### config.mk
export PLATFORM = asap7
export DESIGN_NAME = add_serial_w_flat
export DESIGN_NICKNAME = d
export VERILOG_FILES = /design/src/rtl/add_serial_w_if.sv /design/src/rtl/add_serial_w.sv /design/src/flat_wrapper.sv
export SDC_FILE = /design/constraint.sdc
export NUM_CORES = 1
export LEC_CHECK = 0
export BUFFER_PORTS_ARGS = -buffer_cell BUFx2_ASAP7_75t_R
export CORE_MARGIN = 0.5
export CORE_UTILIZATION = 35
export CORNER = BC
export DETAILED_ROUTE_END_ITERATION = 10
export PLACE_DENSITY = 0.69
export SYNTH_ARGS = -nofsm -noshare
export SYNTH_HDL_FRONTEND = slang
export SYNTH_SLANG_ARGS = --single-unit
### constraint.sdc
# times in ps, capacitances in fF
create_clock -name clk -period 276 [get_ports clk]
set_clock_uncertainty 10 [all_clocks]
set_input_delay 13.8 -clock clk [delete_from_list [all_inputs] [get_ports clk]]
set_output_delay 13.8 -clock clk [all_outputs]
set_load 3 [all_outputs]
### src/rtl/add_serial_w_if.sv
// ---------------------------------------------------------------------------
// add_serial_w_if : operand/result handshake bundle for add_serial_w.
//
//   in_valid / in_ready   : operand request handshake (master -> slave)
//   sub, cin, a, b        : operation select, carry/borrow-in, operands
//   out_valid / out_ready : result handshake (slave -> master)
//   res, cout, ovf, zero  : sum/difference and flags
//
// master : the requester (drives operands, consumes results)
// slave  : the adder (accepts operands, produces results)
// ---------------------------------------------------------------------------
interface add_serial_w_if #(
  parameter int WIDTH = 32
);
  logic             in_valid;
  logic             in_ready;
  logic             sub;
  logic             cin;
  logic [WIDTH-1:0] a;
  logic [WIDTH-1:0] b;
  logic             out_valid;
  logic             out_ready;
  logic [WIDTH-1:0] res;
  logic             cout;
  logic             ovf;
  logic             zero;

  modport master (
    output in_valid, sub, cin, a, b, out_ready,
    input  in_ready, out_valid, res, cout, ovf, zero
  );

  modport slave (
    input  in_valid, sub, cin, a, b, out_ready,
    output in_ready, out_valid, res, cout, ovf, zero
  );
endinterface

### src/rtl/add_serial_w.sv
// ---------------------------------------------------------------------------
// add_serial_w : multi-cycle adder/subtractor.
//
// A CHUNK-bit ripple slice is reused WIDTH/CHUNK times, so one operation
// takes N = WIDTH/CHUNK RUN cycles. Computes
//   {cout, res} = a + (sub ? ~b : b) + (cin ^ sub)
// and reports signed overflow and a zero flag.
//
// Ports:
//   clk   : clock, all state updates on the rising edge
//   rst_n : synchronous reset, active-low
//   bus   : add_serial_w_if.slave
//             in_valid/in_ready, sub, cin, a, b   (operand side)
//             out_valid/out_ready, res, cout, ovf, zero (result side)
//
// Operation flow: IDLE (in_ready=1) -> accept -> RUN (N cycles) ->
// DONE (out_valid=1, outputs held) -> out_ready -> IDLE.
// ---------------------------------------------------------------------------
module add_serial_w #(
  parameter int WIDTH = 32,
  parameter int CHUNK = 4
) (
  input  logic          clk,
  input  logic          rst_n,
  add_serial_w_if.slave bus
);

  localparam int N     = WIDTH / CHUNK;
  localparam int CNT_W = (N > 1) ? $clog2(N) : 1;

  localparam logic [CNT_W-1:0] CNT_LAST = CNT_W'(N - 1);

  localparam logic [1:0] S_IDLE = 2'd0;
  localparam logic [1:0] S_RUN  = 2'd1;
  localparam logic [1:0] S_DONE = 2'd2;

  logic [1:0]       r_state;
  logic [CNT_W-1:0] r_cnt;
  logic             r_carry;
  logic [WIDTH-1:0] r_a;
  logic [WIDTH-1:0] r_b;
  logic [WIDTH-1:0] r_res;
  logic             r_cout;
  logic             r_ovf;
  logic             r_zero;

  logic             w_in_ready;
  logic             w_accept;
  logic             w_last;
  logic [CHUNK-1:0] w_a_chk;
  logic [CHUNK-1:0] w_b_chk;
  logic [CHUNK:0]   w_sum;
  logic [WIDTH-1:0] w_res_next;

  // Ready is forced low while reset is held so nothing is accepted during it.
  assign w_in_ready = rst_n && (r_state == S_IDLE);
  assign w_accept   = bus.in_valid && w_in_ready;
  assign w_last     = (r_cnt == CNT_LAST);

  // Operands are shifted right one chunk per RUN cycle, so the active chunk
  // is always the low CHUNK bits. On the last cycle the low chunk is the
  // top chunk, which is where the sign bits for overflow come from.
  assign w_a_chk = r_a[CHUNK-1:0];
  assign w_b_chk = r_b[CHUNK-1:0];
  assign w_sum   = {1'b0, w_a_chk} + {1'b0, w_b_chk} + {{CHUNK{1'b0}}, r_carry};

  // Result fills from the top: each new chunk enters at the MSB end and the
  // earlier chunks move down, landing in place after N cycles.
  assign w_res_next = (r_res >> CHUNK) | (WIDTH'(w_sum[CHUNK-1:0]) << (WIDTH - CHUNK));

  // ---- control and result registers ----
  always_ff @(posedge clk) begin
    if (!rst_n) begin
      r_state <= S_IDLE;
      r_cnt   <= '0;
      r_carry <= 1'b0;
      r_res   <= '0;
      r_cout  <= 1'b0;
      r_ovf   <= 1'b0;
      r_zero  <= 1'b0;
    end else begin
      case (r_state)
        S_IDLE: begin
          if (w_accept) begin
            r_carry <= bus.cin ^ bus.sub;
            r_cnt   <= '0;
            r_state <= S_RUN;
          end
        end
        S_RUN: begin
          r_res   <= w_res_next;
          r_carry <= w_sum[CHUNK];
          r_cnt   <= r_cnt + 1'b1;
          if (w_last) begin
            r_cout  <= w_sum[CHUNK];
            r_ovf   <= (w_a_chk[CHUNK-1] == w_b_chk[CHUNK-1]) &&
                       (w_sum[CHUNK-1] != w_a_chk[CHUNK-1]);
            r_zero  <= (w_res_next == '0);
            r_state <= S_DONE;
          end
        end
        S_DONE: begin
          if (bus.out_ready) begin
            r_state <= S_IDLE;
          end
        end
        default: r_state <= S_IDLE;
      endcase
    end
  end

  // ---- operand registers (captured at accept, consumed chunk by chunk) ----
  always_ff @(posedge clk) begin
    if (w_accept) begin
      r_a <= bus.a;
      r_b <= bus.sub ? ~bus.b : bus.b;
    end else if (r_state == S_RUN) begin
      r_a <= r_a >> CHUNK;
      r_b <= r_b >> CHUNK;
    end
  end

  assign bus.in_ready  = w_in_ready;
  assign bus.out_valid = (r_state == S_DONE);
  assign bus.res       = r_res;
  assign bus.cout      = r_cout;
  assign bus.ovf       = r_ovf;
  assign bus.zero      = r_zero;

endmodule

### src/flat_wrapper.sv
// flat-port wrapper written by rule: the top's interface ports become plain ports
module add_serial_w_flat 
#(
  parameter int WIDTH = 32,
  parameter int CHUNK = 4
)
  (clk, rst_n, bus_in_valid, bus_sub, bus_cin, bus_a, bus_b, bus_out_ready, bus_in_ready, bus_out_valid, bus_res, bus_cout, bus_ovf, bus_zero);
  add_serial_w_if #(.WIDTH(WIDTH)) bus_i ();
  input  logic clk;
  input  logic rst_n;
  input wire logic [$bits(bus_i.in_valid)-1:0] bus_in_valid;
  input wire logic [$bits(bus_i.sub)-1:0] bus_sub;
  input wire logic [$bits(bus_i.cin)-1:0] bus_cin;
  input wire logic [$bits(bus_i.a)-1:0] bus_a;
  input wire logic [$bits(bus_i.b)-1:0] bus_b;
  input wire logic [$bits(bus_i.out_ready)-1:0] bus_out_ready;
  output wire logic [$bits(bus_i.in_ready)-1:0] bus_in_ready;
  output wire logic [$bits(bus_i.out_valid)-1:0] bus_out_valid;
  output wire logic [$bits(bus_i.res)-1:0] bus_res;
  output wire logic [$bits(bus_i.cout)-1:0] bus_cout;
  output wire logic [$bits(bus_i.ovf)-1:0] bus_ovf;
  output wire logic [$bits(bus_i.zero)-1:0] bus_zero;
  assign bus_i.in_valid = bus_in_valid;
  assign bus_i.sub = bus_sub;
  assign bus_i.cin = bus_cin;
  assign bus_i.a = bus_a;
  assign bus_i.b = bus_b;
  assign bus_i.out_ready = bus_out_ready;
  assign bus_in_ready = bus_i.in_ready;
  assign bus_out_valid = bus_i.out_valid;
  assign bus_res = bus_i.res;
  assign bus_cout = bus_i.cout;
  assign bus_ovf = bus_i.ovf;
  assign bus_zero = bus_i.zero;
  add_serial_w #(.WIDTH(WIDTH), .CHUNK(CHUNK)) u_core (.clk(clk), .rst_n(rst_n), .bus(bus_i));
endmodule
# == After elaboration in Yosys (flattened, before gate mapping) ==
# Index checks and enable logic that the tools add are counted.
# W data, S select, Z words.
# op_classes
n_addsub,3
n_mul,0
div_mod_pow,0
magnitude_cmp,0
eq_ne,8
shifts,0
mux,13
bitwise_logic,3
n_reduce_logical,10
# ops
op,count
$mux W32,5
$logic_not A32 Y1,1
$not A32 Y32,1
$or A28 B32 Y32,1
$mux W2,3
$pmux W2 S3,1
$pmux W3 S2,1
$add A4 B4 Y5,1
$add A5 B1 Y5,1
$ne A2 B1 Y1 const B,2
$reduce_and A2 Y1,2
$reduce_bool A2 Y1,2
$add A3 B1 Y3 const B,1
$eq A3 B3 Y1 const B,1
$logic_and A1 B1 Y1,3
$mux W3,1
$reduce_and A3 Y1,1
$eq A2 B1 Y1 const B,1
$eq A2 B2 Y1 const B,1
$logic_not A2 Y1,1
$ne A2 B2 Y1 const B,1
$pmux W1 S2,1
$eq A1 B1 Y1,1
$mux W1,1
2 further kinds,2
# word_totals
ff_bits,105
latchBits,0
ram_bits,0
rom_bits,0
input_bits,70
output_inout_bits,37
wordCells,46
memories,0

# == Longest topological paths before layout ==
# Gate-level depths: netlist of the first run.
# logic_depth
depth_word,5
mapped_depth,9
mapped_depth_nobuf,9

# == Worst setup path after synthesis of the first run ==
# OpenSTA, ideal clock, no wires.
# synth_path
path_type,flip-flop to flip-flop
start,register u_core.r_a[0]
end,register u_core.r_zero (netlist: u_core.bus.zero)
t_arrival_ps,249.2
required_ps,250.9
path_slack_ps,1.6
stages_incl_launch_ff,10
n_path_buf,0
cell_sequence,DFFHQNx1 -> INVx1 -> FAx1 -> MAJx2 -> OAI21x1 -> FAx1 -> AND4x1 -> AND5x1 -> AND5x1 -> AO21x1
# synth_between
elab_chain_cells,4
# synth_rtl
item,line,rtl
from (decl),add_serial_w.sv:40,logic [WIDTH-1:0] r_a;
from (signal assigned),add_serial_w.sv:115,r_a <= bus.a;
from (signal assigned),add_serial_w.sv:118,r_a <= r_a >> CHUNK;
$add A4 B4 Y5,add_serial_w.sv:65,"assign w_sum = {1'b0, w_a_chk} + {1'b0, w_b_chk} + {{CHUNK{1'b0}}, r_carry};"
$add A5 B1 Y5,add_serial_w.sv:65,
$or A28 B32 Y32,add_serial_w.sv:69,assign w_res_next = (r_res >> CHUNK) | (WIDTH'(w_sum[CHUNK-1:0]) << (WIDTH - CHUNK));
$logic_not A32 Y1,add_serial_w.sv:98,r_zero <= (w_res_next == '0);
to (signal assigned),add_serial_w.sv:98,
to (decl),add_serial_w.sv:45,logic r_zero;
# No other way between the ends.
# A chain may end at the register's enable or synchronous reset.

# == Worst setup path after layout of the first run ==
# Ends and elaborated chain as after synthesis.

==> run_results.csv, run 1 <==
group,metric,value,unit
power,p_leak,58.6,nW
job,maxCapViolCount,0,
finish,syn_to_final_growth,27.7,%
logic_synthesis,yosys.area_share.simple,0.120,
timing,hold_violations,0,
timing,worst_hold_slack,1.11,ps
clocking,root_buffer,"BUFx4",
power,p_per_area,18600,nW/um^2
route,wl_per_cell,1.80,um
clocking,cts.path.max_buffers,2,
clocking,htreeDepth,3,
clocking,cts.sinks,105,
clocking,cts.clk_slew.worst_paths,23,ps
timing,period_minus_slack,268,ps
setup_path,path_cells,"INVx1 > FAx1 > MAJx2 > OAI21x1 > FAx1 > AND4x1 > AND5x1 > AND5x1 > AO21x1",
logic_synthesis,synth_area_leaders,"DFFHQNx1 39%, AO21x1 8.5%, AOI211x1 8.3%",
run_status,outcome,"finished clean",
setup_path,cp.arrival,299,ps
finish,fin_util,0.453,
timing,rsz0062_at_grt,"true",
min_path,min_path_type,"input port to flop",
finish,register_area,30.6,um^2
placed_design,dp_cells,733,
logic_synthesis,ys_types,29,
logic_synthesis,syn_area_per_cell,0.135,um^2
route,wl_m2,685,um
timing,finalSetupViolCount,0,
logic_synthesis,synth_area,78.4,um^2
setup_path,cp_slowest_cell,"FAx1",
power,peakVddDrop,0.00487,V
finish,fillers,1024,
global_routing,grt_max_degree,53,
clocking,cts_tree,"done",
route,m3_length,827,um
clocking,clock_latency,50,ps
placed_design,port_buffers,106,
logic_synthesis,yosys.area.top_type_share,0.391,
route,drcViolationCount,0,
finish,final_cells,941,
power,finalPower,1.86,mW
finish,nNetsFinal,901,
finish,multi_input_area,38.4,um^2
logic_synthesis,synth_ff_type,"DFFHQNx1",
logic_synthesis,synth_xor_area_frac,0.0716,
timing,worst_pin_slew,89.2,ps
global_routing,grt_pass1_wl,2630,um
timing,fin_crit_sh,0.970,
route,finalWirelength,1690,um
route,detail-route-antenna-nets,0,
logic_synthesis,synth_cells,580,
setup_path,critPathMaxStageDelay,40,ps
placed_design,finalWeightedCongestion,0.528,
setup_path,startpoint_type,"flop",
die,core,221,um^2
die,fp-row-count,55,
timing,drv_slew,0,
logic_synthesis,yosysWarnings,1,
finish,n_antenna_cell,0,
route,vias_per_cell,6.60,
logic_synthesis,yosys_register_bits,105,
setup_path,critPathMaxFanout,2,
die,start_util,0.354,
die,dieArea,255,um^2
timing,maxSlewHeadroom,0.721,
route,drtPass1Iterations,4,
die,io_pins,107,
logic_synthesis,synth_comb_area_leader,"compound AO/OA/AOI/OAI gates",
logic_synthesis,synth_fa_ha_area_frac,0.00948,
logic_synthesis,synth_top_cell_by_area,"DFFHQNx1",
route,vias,6208,
finish,drive_gt1_frac,0.523,
die,dieWidth,16.0,um
logic_synthesis,synth_compound_area_frac,0.288,
route,drt_iter0_markers,204,
global_routing,grt_pass1_vias,5574,
setup_path,endpoint_kind,"flop",
route,m4_length,146,um
placed_design,dp_hpwl,1070,um
timing,clock.fmax,3.74,GHz
clocking,cts_buffers,9,
global_routing,grt_util_all_layers,0.0771,
logic_synthesis,syn-num-nets,653,
global_routing,overflow,0,
logic_synthesis,async_flop_share,0,
logic_synthesis,yosysSeqAreaShare,0.391,
setup_path,required,308,ps
die,dieHeight,16.0,um
setup_path,crit_type,"flop to flop",
clocking,cts_resized,0,
[placed cells by master (no fill, tap or decap), types with 7 or more instances in the layout]
| cell | n |
|---|---|
| OA21x2 | 8 |
| AO221x1 | 10 |
| DFFHQNx1 | 104 |
| AO21x1 | 76 |
| AOI211x1 | 37 |
| AND3x1 | 62 |
| BUFx2 | 300 |
| OA211x2 | 39 |
| OR3x1 | 7 |
| XOR2x2 | 26 |
| AND2x2 | 9 |
| OAI21x1 | 10 |
| XNOR2x2 | 9 |
| BUFx4 | 9 |
| BUFx3 | 14 |
| INVx1 | 58 |
[routing by layer]
layer,GRT usage,vias to the layer above,share of wire
M6,0,0,0
M2,0.190,3363,0.40
M7,0,-,0
M3,0.144,317,0.49
M1,-,2480,-
M5,0.0138,0,0.018
M4,0.0289,48,0.086
[flip-flops by register name (all words and copies together), names as in the netlist]
| name | count |
|---|---|
| u_core.r_cnt | 3 |
| u_core.r_carry | 1 |
| u_core.bus.res | 32 |
| u_core.bus.ovf | 1 |
| u_core.bus.zero | 1 |
| u_core.r_a | 32 |
| u_core.r_state | 2 |
| u_core.bus.cout | 1 |
| u_core.r_b | 32 |
[what timing repair did]
item                                   CTS  global route
setup buffers                            1             0
pin swaps                                1             8
endpoints found under the hold margin   66            30
hold buffers                           151            42
setup endpoints to repair                1             1
gates cloned                             0             0
[cells in the mapped netlist (all sizes together), types with 2 or more instances]
master and count:
OAI21 10, OR3 7, XOR2 26, OA211 39, NAND2 8, AOI211 37, AND3 62, NOR2 6
OR2 2, AO21 81, AOI21 6, AND2 9, AO32 2, INV 59, AND5 5, OA21 8
AND4 5, BUF 80, AO221 10, FA 3, DFFHQN 105, XNOR2 9
[final timing paths]
check | startpoint | to | slack (ps) | cells past startpoint
worst max-delay path | u_core.r_a[0] | u_core.bus.zero | 8 | 9
worst min-delay path | bus_a[27] | u_core.r_a[27] | 1 | 5
worst max register to register | u_core.r_a[0] | u_core.bus.zero | 8 | 9
worst min register to register | u_core.r_a[27] | u_core.r_a[27] | 37 | 2
[per-stage QoR]
stage	worst slack (ps)	area [um^2]	setup TNS [ps]
floorplan	1.63	78.4	0
global placement	2.67	84.3	0
detailed placement	-0.277	84.3	-0.277
CTS	4.24	97.1	0
global route	-0.00519	100	-0.00519
finish	8.37	100	0
[area by class of cell]
cell class                 instances  area share
sequential                       105       0.306
clock buffer                      11      0.0122
timing repair buffer             317       0.236
multi-input combinational        336       0.383
clock inverter                     3     0.00510
tap                              110      0.0320
inverter                          59      0.0261
[worst max-delay path: cells and delay by family (launching register included)]
family | cells | cell delay (ps)
adders and majority gates | 3 | 91
AOI/OAI and AO/OA | 2 | 28
DFF | 1 | 37
buffers and inverters | 1 | 14
and+or+nand+nor | 3 | 79
[where the power goes]
group	internal, mW	total, mW	switching, mW
registers	0.772	0.856	0.0843
logic	0.396	0.692	0.297
clock network	0.117	0.312	0.195
total	1.28	1.86	0.576
[kinds of logic (layout without fill, tap and decap cells)]
| kind of cell | after synthesis | count (layout) |
|---|---|---|
| AO/OA/AOI/OAI | 193 | 193 |
| buffers and inverters | 139 | 390 |
| adder cells (fa/ha/maj) | 4 | 4 |
| AND/OR/NAND/NOR | 104 | 104 |
| XOR/XNOR | 35 | 35 |
| flip-flops | 105 | 105 |
Power figures use the tool's default switching activity.
==> run 2: changes to the inputs <==
- ABC_AREA: default -> 1
==> run_results.csv, run 2 <==
group,metric,value,unit
run_status,outcome,"finished clean",
clocking,htreeDepth,3,
route,drt_iter0_markers,108,
placed_design,dp_hpwl,1010,um
clocking,ctsHoldBuffers,156,
route,vias,5898,
placed_design,preCtsSetupSlack,12.7,ps
logic_synthesis,synth_cells,602,
setup_path,startpoint_type,"flop",
global_routing,grt_max_degree,59,
route,wl_per_cell,1.63,um
route,m3_length,812,um
setup_path,cp_slowest_cell,"FAx1",
power,p_per_area,18800,nW/um^2
global_routing,grt_util_all_layers,0.0747,
clocking,root_buffer,"BUFx4",
die,io_pins,107,
finish,syn_to_final_growth,29.2,%
clocking,cts_buffers,9,
setup_path,cp.arrival,300,ps
route,m4_length,97,um
finish,mostFrequentLayoutCells,"299 x BUFx2, 117 x OA21x2, 105 x DFFHQNx1, 64 x NOR2x1, 55 x INVx1",
route,drcViolationCount,0,
finish,drive_gt1_frac,0.576,
timing,hold_violations,0,
logic_synthesis,syn_area_per_cell,0.131,um^2
job,maxCapViolCount,0,
finish,final_common_cell,"BUFx2",
timing,rsz0062_at_grt,"false",
logic_synthesis,syn-num-nets,675,
finish,fillers,1089,
clocking,clock_latency,52,ps
setup_path,r2r_start,"u_core.r_a[0]",
logic_synthesis,synth_area_leaders,"DFFHQNx1 39%, OA21x2 15%, NOR2x1 7.1%",
die,dieArea,257,um^2
clocking,cts.clk_slew.worst_paths,24,ps
logic_synthesis,yosys.area.top_type_share,0.387,
power,p_sw,614,uW
timing,drv_slew,0,
global_routing,grt_pass1_vias,5603,
power,clkPwrFrac,0.190,
die,dieWidth,16.0,um
clocking,cts.path.max_buffers,2,
clocking,post-cts-setup-buffers,0,
setup_path,endpoint_kind,"flop",
timing,finalSetupViolCount,0,
logic_synthesis,async_flop_share,0,
route,finalWirelength,1580,um
die,start_util,0.356,
power,p_int,1.31,mW
power,p_comb_frac,0.369,
setup_path,required,315,ps
timing,worst_pin_slew,123,ps
logic_synthesis,synth_area,79.1,um^2
timing,clock.fmax,3.84,GHz
logic_synthesis,synth.most_common_cell,"OA21x2",
route,vias_per_cell,6.09,
die,fp-row-count,55,
die,core,222,um^2
logic_synthesis,ys_types,32,
timing,maxSlewHeadroom,0.617,
global_routing,overflow,0,
finish,multi_input_area,40.0,um^2
setup_path,crit_type,"flop to flop",
timing,layout_setup_ws,15.7,ps
timing,final.setup.tns,0,ps
logic_synthesis,synth_top_cell_by_area,"DFFHQNx1",
logic_synthesis,yosysWarnings,1,
placed_design,port_buffers,106,
setup_path,startpoint,"u_core.r_a[0]",
placed_design,finalWeightedCongestion,0.521,
power,peakVddDrop,0.00465,V
clocking,cts_tree,"done",
timing,fin_crit_sh,0.943,
power,p_seq_frac,0.441,
power,switching_share,0.320,
die,dieHeight,16.0,um
route,wl_m2,621,um
min_path,min_path_type,"input port to flop",
global_routing,grt_pass1_wl,2520,um
finish,register_area,30.6,um^2
clocking,cts_resized,0,
setup_path,critPathMaxFanout,3,
min_path,min_from,"bus_b[20]",
route,drtPass1Iterations,3,
finish,nNetsFinal,926,
route,top_layer,"M5",
clocking,cts.sinks,105,
logic_synthesis,yosysSeqAreaShare,0.387,
logic_synthesis,synth_ff_type,"DFFHQNx1",
logic_synthesis,synthTopCellsByCount,"117 x OA21x2, 105 x DFFHQNx1, 64 x NOR2x1, 61 x BUFx2, 55 x INVx1",
timing,period_minus_slack,260,ps
setup_path,path_cells,"INVx1 > FAx1 > MAJx2 > OAI21x1 > FAx1 > NAND3x1 > NOR2x1 > NAND2x1 > NOR2x1 > NAND2x1 > AOI21x1",
route,detail-route-antenna-nets,0,
setup_path,critPathMaxStageDelay,50,ps
power,p_leak,61.9,nW
logic_synthesis,yosys_register_bits,105,
finish,n_antenna_cell,0,
## run 2: changes by cell type after synthesis, sizes merged, moves of 37 or more
cell	delta
AND3	-61
OA211	-38
AOI211	-37
NOR2	+61
OA21	+109
## run 2: kinds of logic after synthesis
kind of cell	Yosys count	share of synthesized area
adder cells (fa/ha/maj)	4	0.00940
buffers and inverters	129	0.107
XOR/XNOR	34	0.0690
AO/OA/AOI/OAI	224	0.304
flip-flops	105	0.387
AND/OR/NAND/NOR	106	0.124
## run 2: path summary, 6_finish.rpt
check / endpoint / slack [ps] / cells after the start
min reg2reg: u_core.r_b[29] / 25 / 1
max reg2reg: u_core.bus.zero / 16 / 11
min: u_core.r_b[20] / 3 / 5
max: u_core.bus.zero / 16 / 11
## run 2: power groups by stage
| stage | Sequential (mW) | Combinational [mW] | Clock, mW |
|---|---|---|---|
| 2_1_floorplan | 0.861 | 0.557 | 0 |
| 3_3_place_gp | 0.870 | 0.610 | 0 |
| 3_5_place_dp | 0.871 | 0.611 | 0 |
| 4_1_cts | 0.848 | 0.696 | 0.369 |
| 5_1_grt | 0.856 | 0.739 | 0.384 |
| 6_report | 0.847 | 0.707 | 0.365 |
## run 2: through the flow
step	hold slack, ps	utilization	std cells	area [um^2]	power, mW
4_1_cts	-20.1	0.448	931	99.5	1.91
3_5_place_dp	18.5	0.386	759	85.7	1.48
3_3_place_gp	18.0	0.386	759	85.7	1.48
5_1_grt	0.710	0.460	968	102	1.98
6_report	3.08	0.460	968	102	1.92
2_1_floorplan	4.46	-	602	79.1	1.42
## run 2: worst max-delay path: cells and delay by family (launching register included)
family / cells / cell delay, ps
AO/OA/AOI/OAI: 2 / 24
adder cells (fa/ha/maj): 3 / 104
buffers and inverters: 1 / 14
flip-flops: 1 / 43
AND/OR/NAND/NOR: 5 / 61
## run 2: per-layer routing
metal / up-vias / GRT usage
M1: 2460 / -
M2: 3127 / 0.170
M3: 244 / 0.152
M4: 67 / 0.0213
M5: 0 / 0.0196
M6: 0 / 0
M7: - / 0
## run 2: area by class of cell
| cell class | instances | area share |
|---|---|---|
| clock inverter | 5 | 0.00913 |
| sequential | 105 | 0.300 |
| tap | 110 | 0.0314 |
| clock buffer | 11 | 0.0144 |
| timing repair buffer | 309 | 0.227 |
| multi-input combinational | 368 | 0.392 |
| inverter | 60 | 0.0268 |
==> run 3: changes to the inputs <==
- SETUP_SLACK_MARGIN: default -> 50.0
==> run_results.csv, run 3 (synthesized netlist as in run 2, its figures left out) <==
group,metric,value,unit
run_status,outcome,"finished clean",
finish,syn_to_final_growth,28.4,%
min_path,min_path_type,"input port to flop",
setup_path,crit_type,"flop to flop",
global_routing,overflow,0,
route,m3_length,828,um
setup_path,critPathMaxFanout,2,
setup_path,path_cells,"INVx2 > FAx1 > MAJx2 > OAI21x1 > FAx1 > BUFx3 > NAND3x1 > NOR2x1 > NAND2x1 > NOR2x1 > NAND2x1 > AOI21x1",
die,io_pins,107,
setup_path,cp_slowest_cell,"DFFHQNx1",
finish,final_cells,969,
clocking,clock_latency,53,ps
setup_path,required,316,ps
job,maxCapViolCount,0,
timing,rsz0062_at_grt,"true",
setup_path,endpoint_kind,"flop",
route,detail-route-antenna-nets,0,
setup_path,startpoint_type,"flop",
route,vias_per_cell,6.19,
power,peakVddDrop,0.00453,V
power,p_seq_frac,0.444,
setup_path,cp.arrival,271,ps
power,finalPower,1.91,mW
finish,drive_gt1_frac,0.579,
setup_path,crit_family,"adder cells",
timing,clock.fmax,4.33,GHz
die,dieWidth,16.0,um
timing,finalSetupViolCount,0,
power,p_comb_frac,0.381,
finish,n_antenna_cell,0,
placed_design,dp_cells,759,
die,fp-row-count,55,
route,finalWirelength,1610,um
route,drtPass1Iterations,2,
setup_path,cp_num_buf_inv,2,
clocking,cts.path.max_buffers,2,
timing,layout_setup_ws,45.1,ps
power,p_int,1.29,mW
clocking,cts_tree,"done",
finish,final_common_cell,"BUFx2",
power,p_leak,61.5,nW
timing,maxSlewHeadroom,0.607,
route,drt_iter0_markers,74,
global_routing,grt_util_all_layers,0.0752,
placed_design,port_buffers,106,
placed_design,finalWeightedCongestion,0.518,
timing,drv_slew,0,
die,dieHeight,16.0,um
placed_design,dp_hpwl,989,um
timing,fin_crit_sh,0.837,
global_routing,grt_max_degree,59,
timing,worst_pin_slew,126,ps
route,drcViolationCount,0,
finish,mostFrequentLayoutCells,"297 x BUFx2, 117 x OA21x2, 105 x DFFHQNx1, 64 x NOR2x1, 54 x INVx1",
timing,hold_violations,0,
power,p_per_area,18800,nW/um^2
route,wl_m2,638,um
clocking,cts.clk_slew.worst_paths,22,ps
setup_path,critPathMaxStageDelay,44,ps
die,dieArea,257,um^2
die,core,222,um^2
power,p_sw,614,uW
global_routing,grt_pass1_vias,5513,
route,vias,6001,
timing,final.setup.tns,0,ps
timing,period_minus_slack,231,ps
power,switching_share,0.322,
finish,nNetsFinal,927,
clocking,cts.sinks,105,
global_routing,grt_pass1_wl,2530,um
power,clkPwrFrac,0.175,
route,m4_length,104,um
placed_design,preCtsSetupSlack,11.6,ps
clocking,htreeDepth,3,
route,wl_per_cell,1.67,um
clocking,root_buffer,"BUFx4",
die,start_util,0.356,
clocking,cts_buffers,9,
run 3: changes by cell type in the layout (fill, tap and decap cells not counted), moves of 2 or more:
cell	previous run	this run
BUFx3	6	10
INVx5	0	3
BUFx2	299	297
BUFx24	2	0
BUFx6f	3	5
INVx3	3	1
run 3: final cells by class:
type | instances | area (um^2)
Fill cell | 1090 | 121
Multi-Input combinational cell | 368 | 40.1
Sequential cell | 105 | 30.6
Timing Repair Buffer | 310 | 23.1
Tap cell | 110 | 3.21
Inverter | 60 | 2.77
Clock buffer | 12 | 1.30
Clock inverter | 4 | 0.437
run 3: power by group through the flow:
stage	logic, mW	registers [mW]	clock network, mW
floorplan	0.557	0.861	0
detailed placement	0.608	0.871	0
CTS	0.713	0.848	0.336
global route	0.756	0.855	0.350
global placement	0.606	0.870	0
finish	0.726	0.847	0.334
run 3: timing repair:
item | in CTS | in global routing
pin swaps | 4 | 1
setup endpoints to repair | 2 | 11
setup buffers | 5 | 0
hold endpoints to repair | 72 | 19
resized for setup | 1 | 2
hold buffers | 158 | 31
cloned | 0 | 0
run 3: through the flow:
step | area, um^2 | util | hold slack [ps]
global placement | 85.5 | 0.385 | 18.9
global route | 102 | 0.457 | 0.951
finish | 102 | 0.457 | 2.32
floorplan | 79.1 | - | 4.46
detailed placement | 85.5 | 0.385 | 18.7
CTS | 99.2 | 0.447 | -19.0
run 3: worst reg2reg max path: cells and delay by family, from the launching register on:
family,cells,stage delay (ps)
flip-flops,1,44
buffers and inverters,2,27
AND/OR/NAND/NOR,5,50
adder cells (fa/ha/maj),3,82
AO/OA/AOI/OAI,2,18
run 3: worst paths after layout:
path	cells past startpoint	from	slack, ps	endpoint
max reg2reg	12	u_core.r_b[0]	45	u_core.bus.zero
min	4	bus_a[7]	2	u_core.r_a[7]
max	12	u_core.r_b[0]	45	u_core.bus.zero
min reg2reg	1	u_core.r_b[29]	24	u_core.r_b[29]
run 3: metal layers:
layer,global-route usage,share of wire,vias to the layer above
M3,0.152,0.51,284
M4,0.0219,0.064,62
M6,0,0,0
M2,0.171,0.40,3193
M1,-,-,2462
M5,0.0209,0.027,0
M7,0,0,-
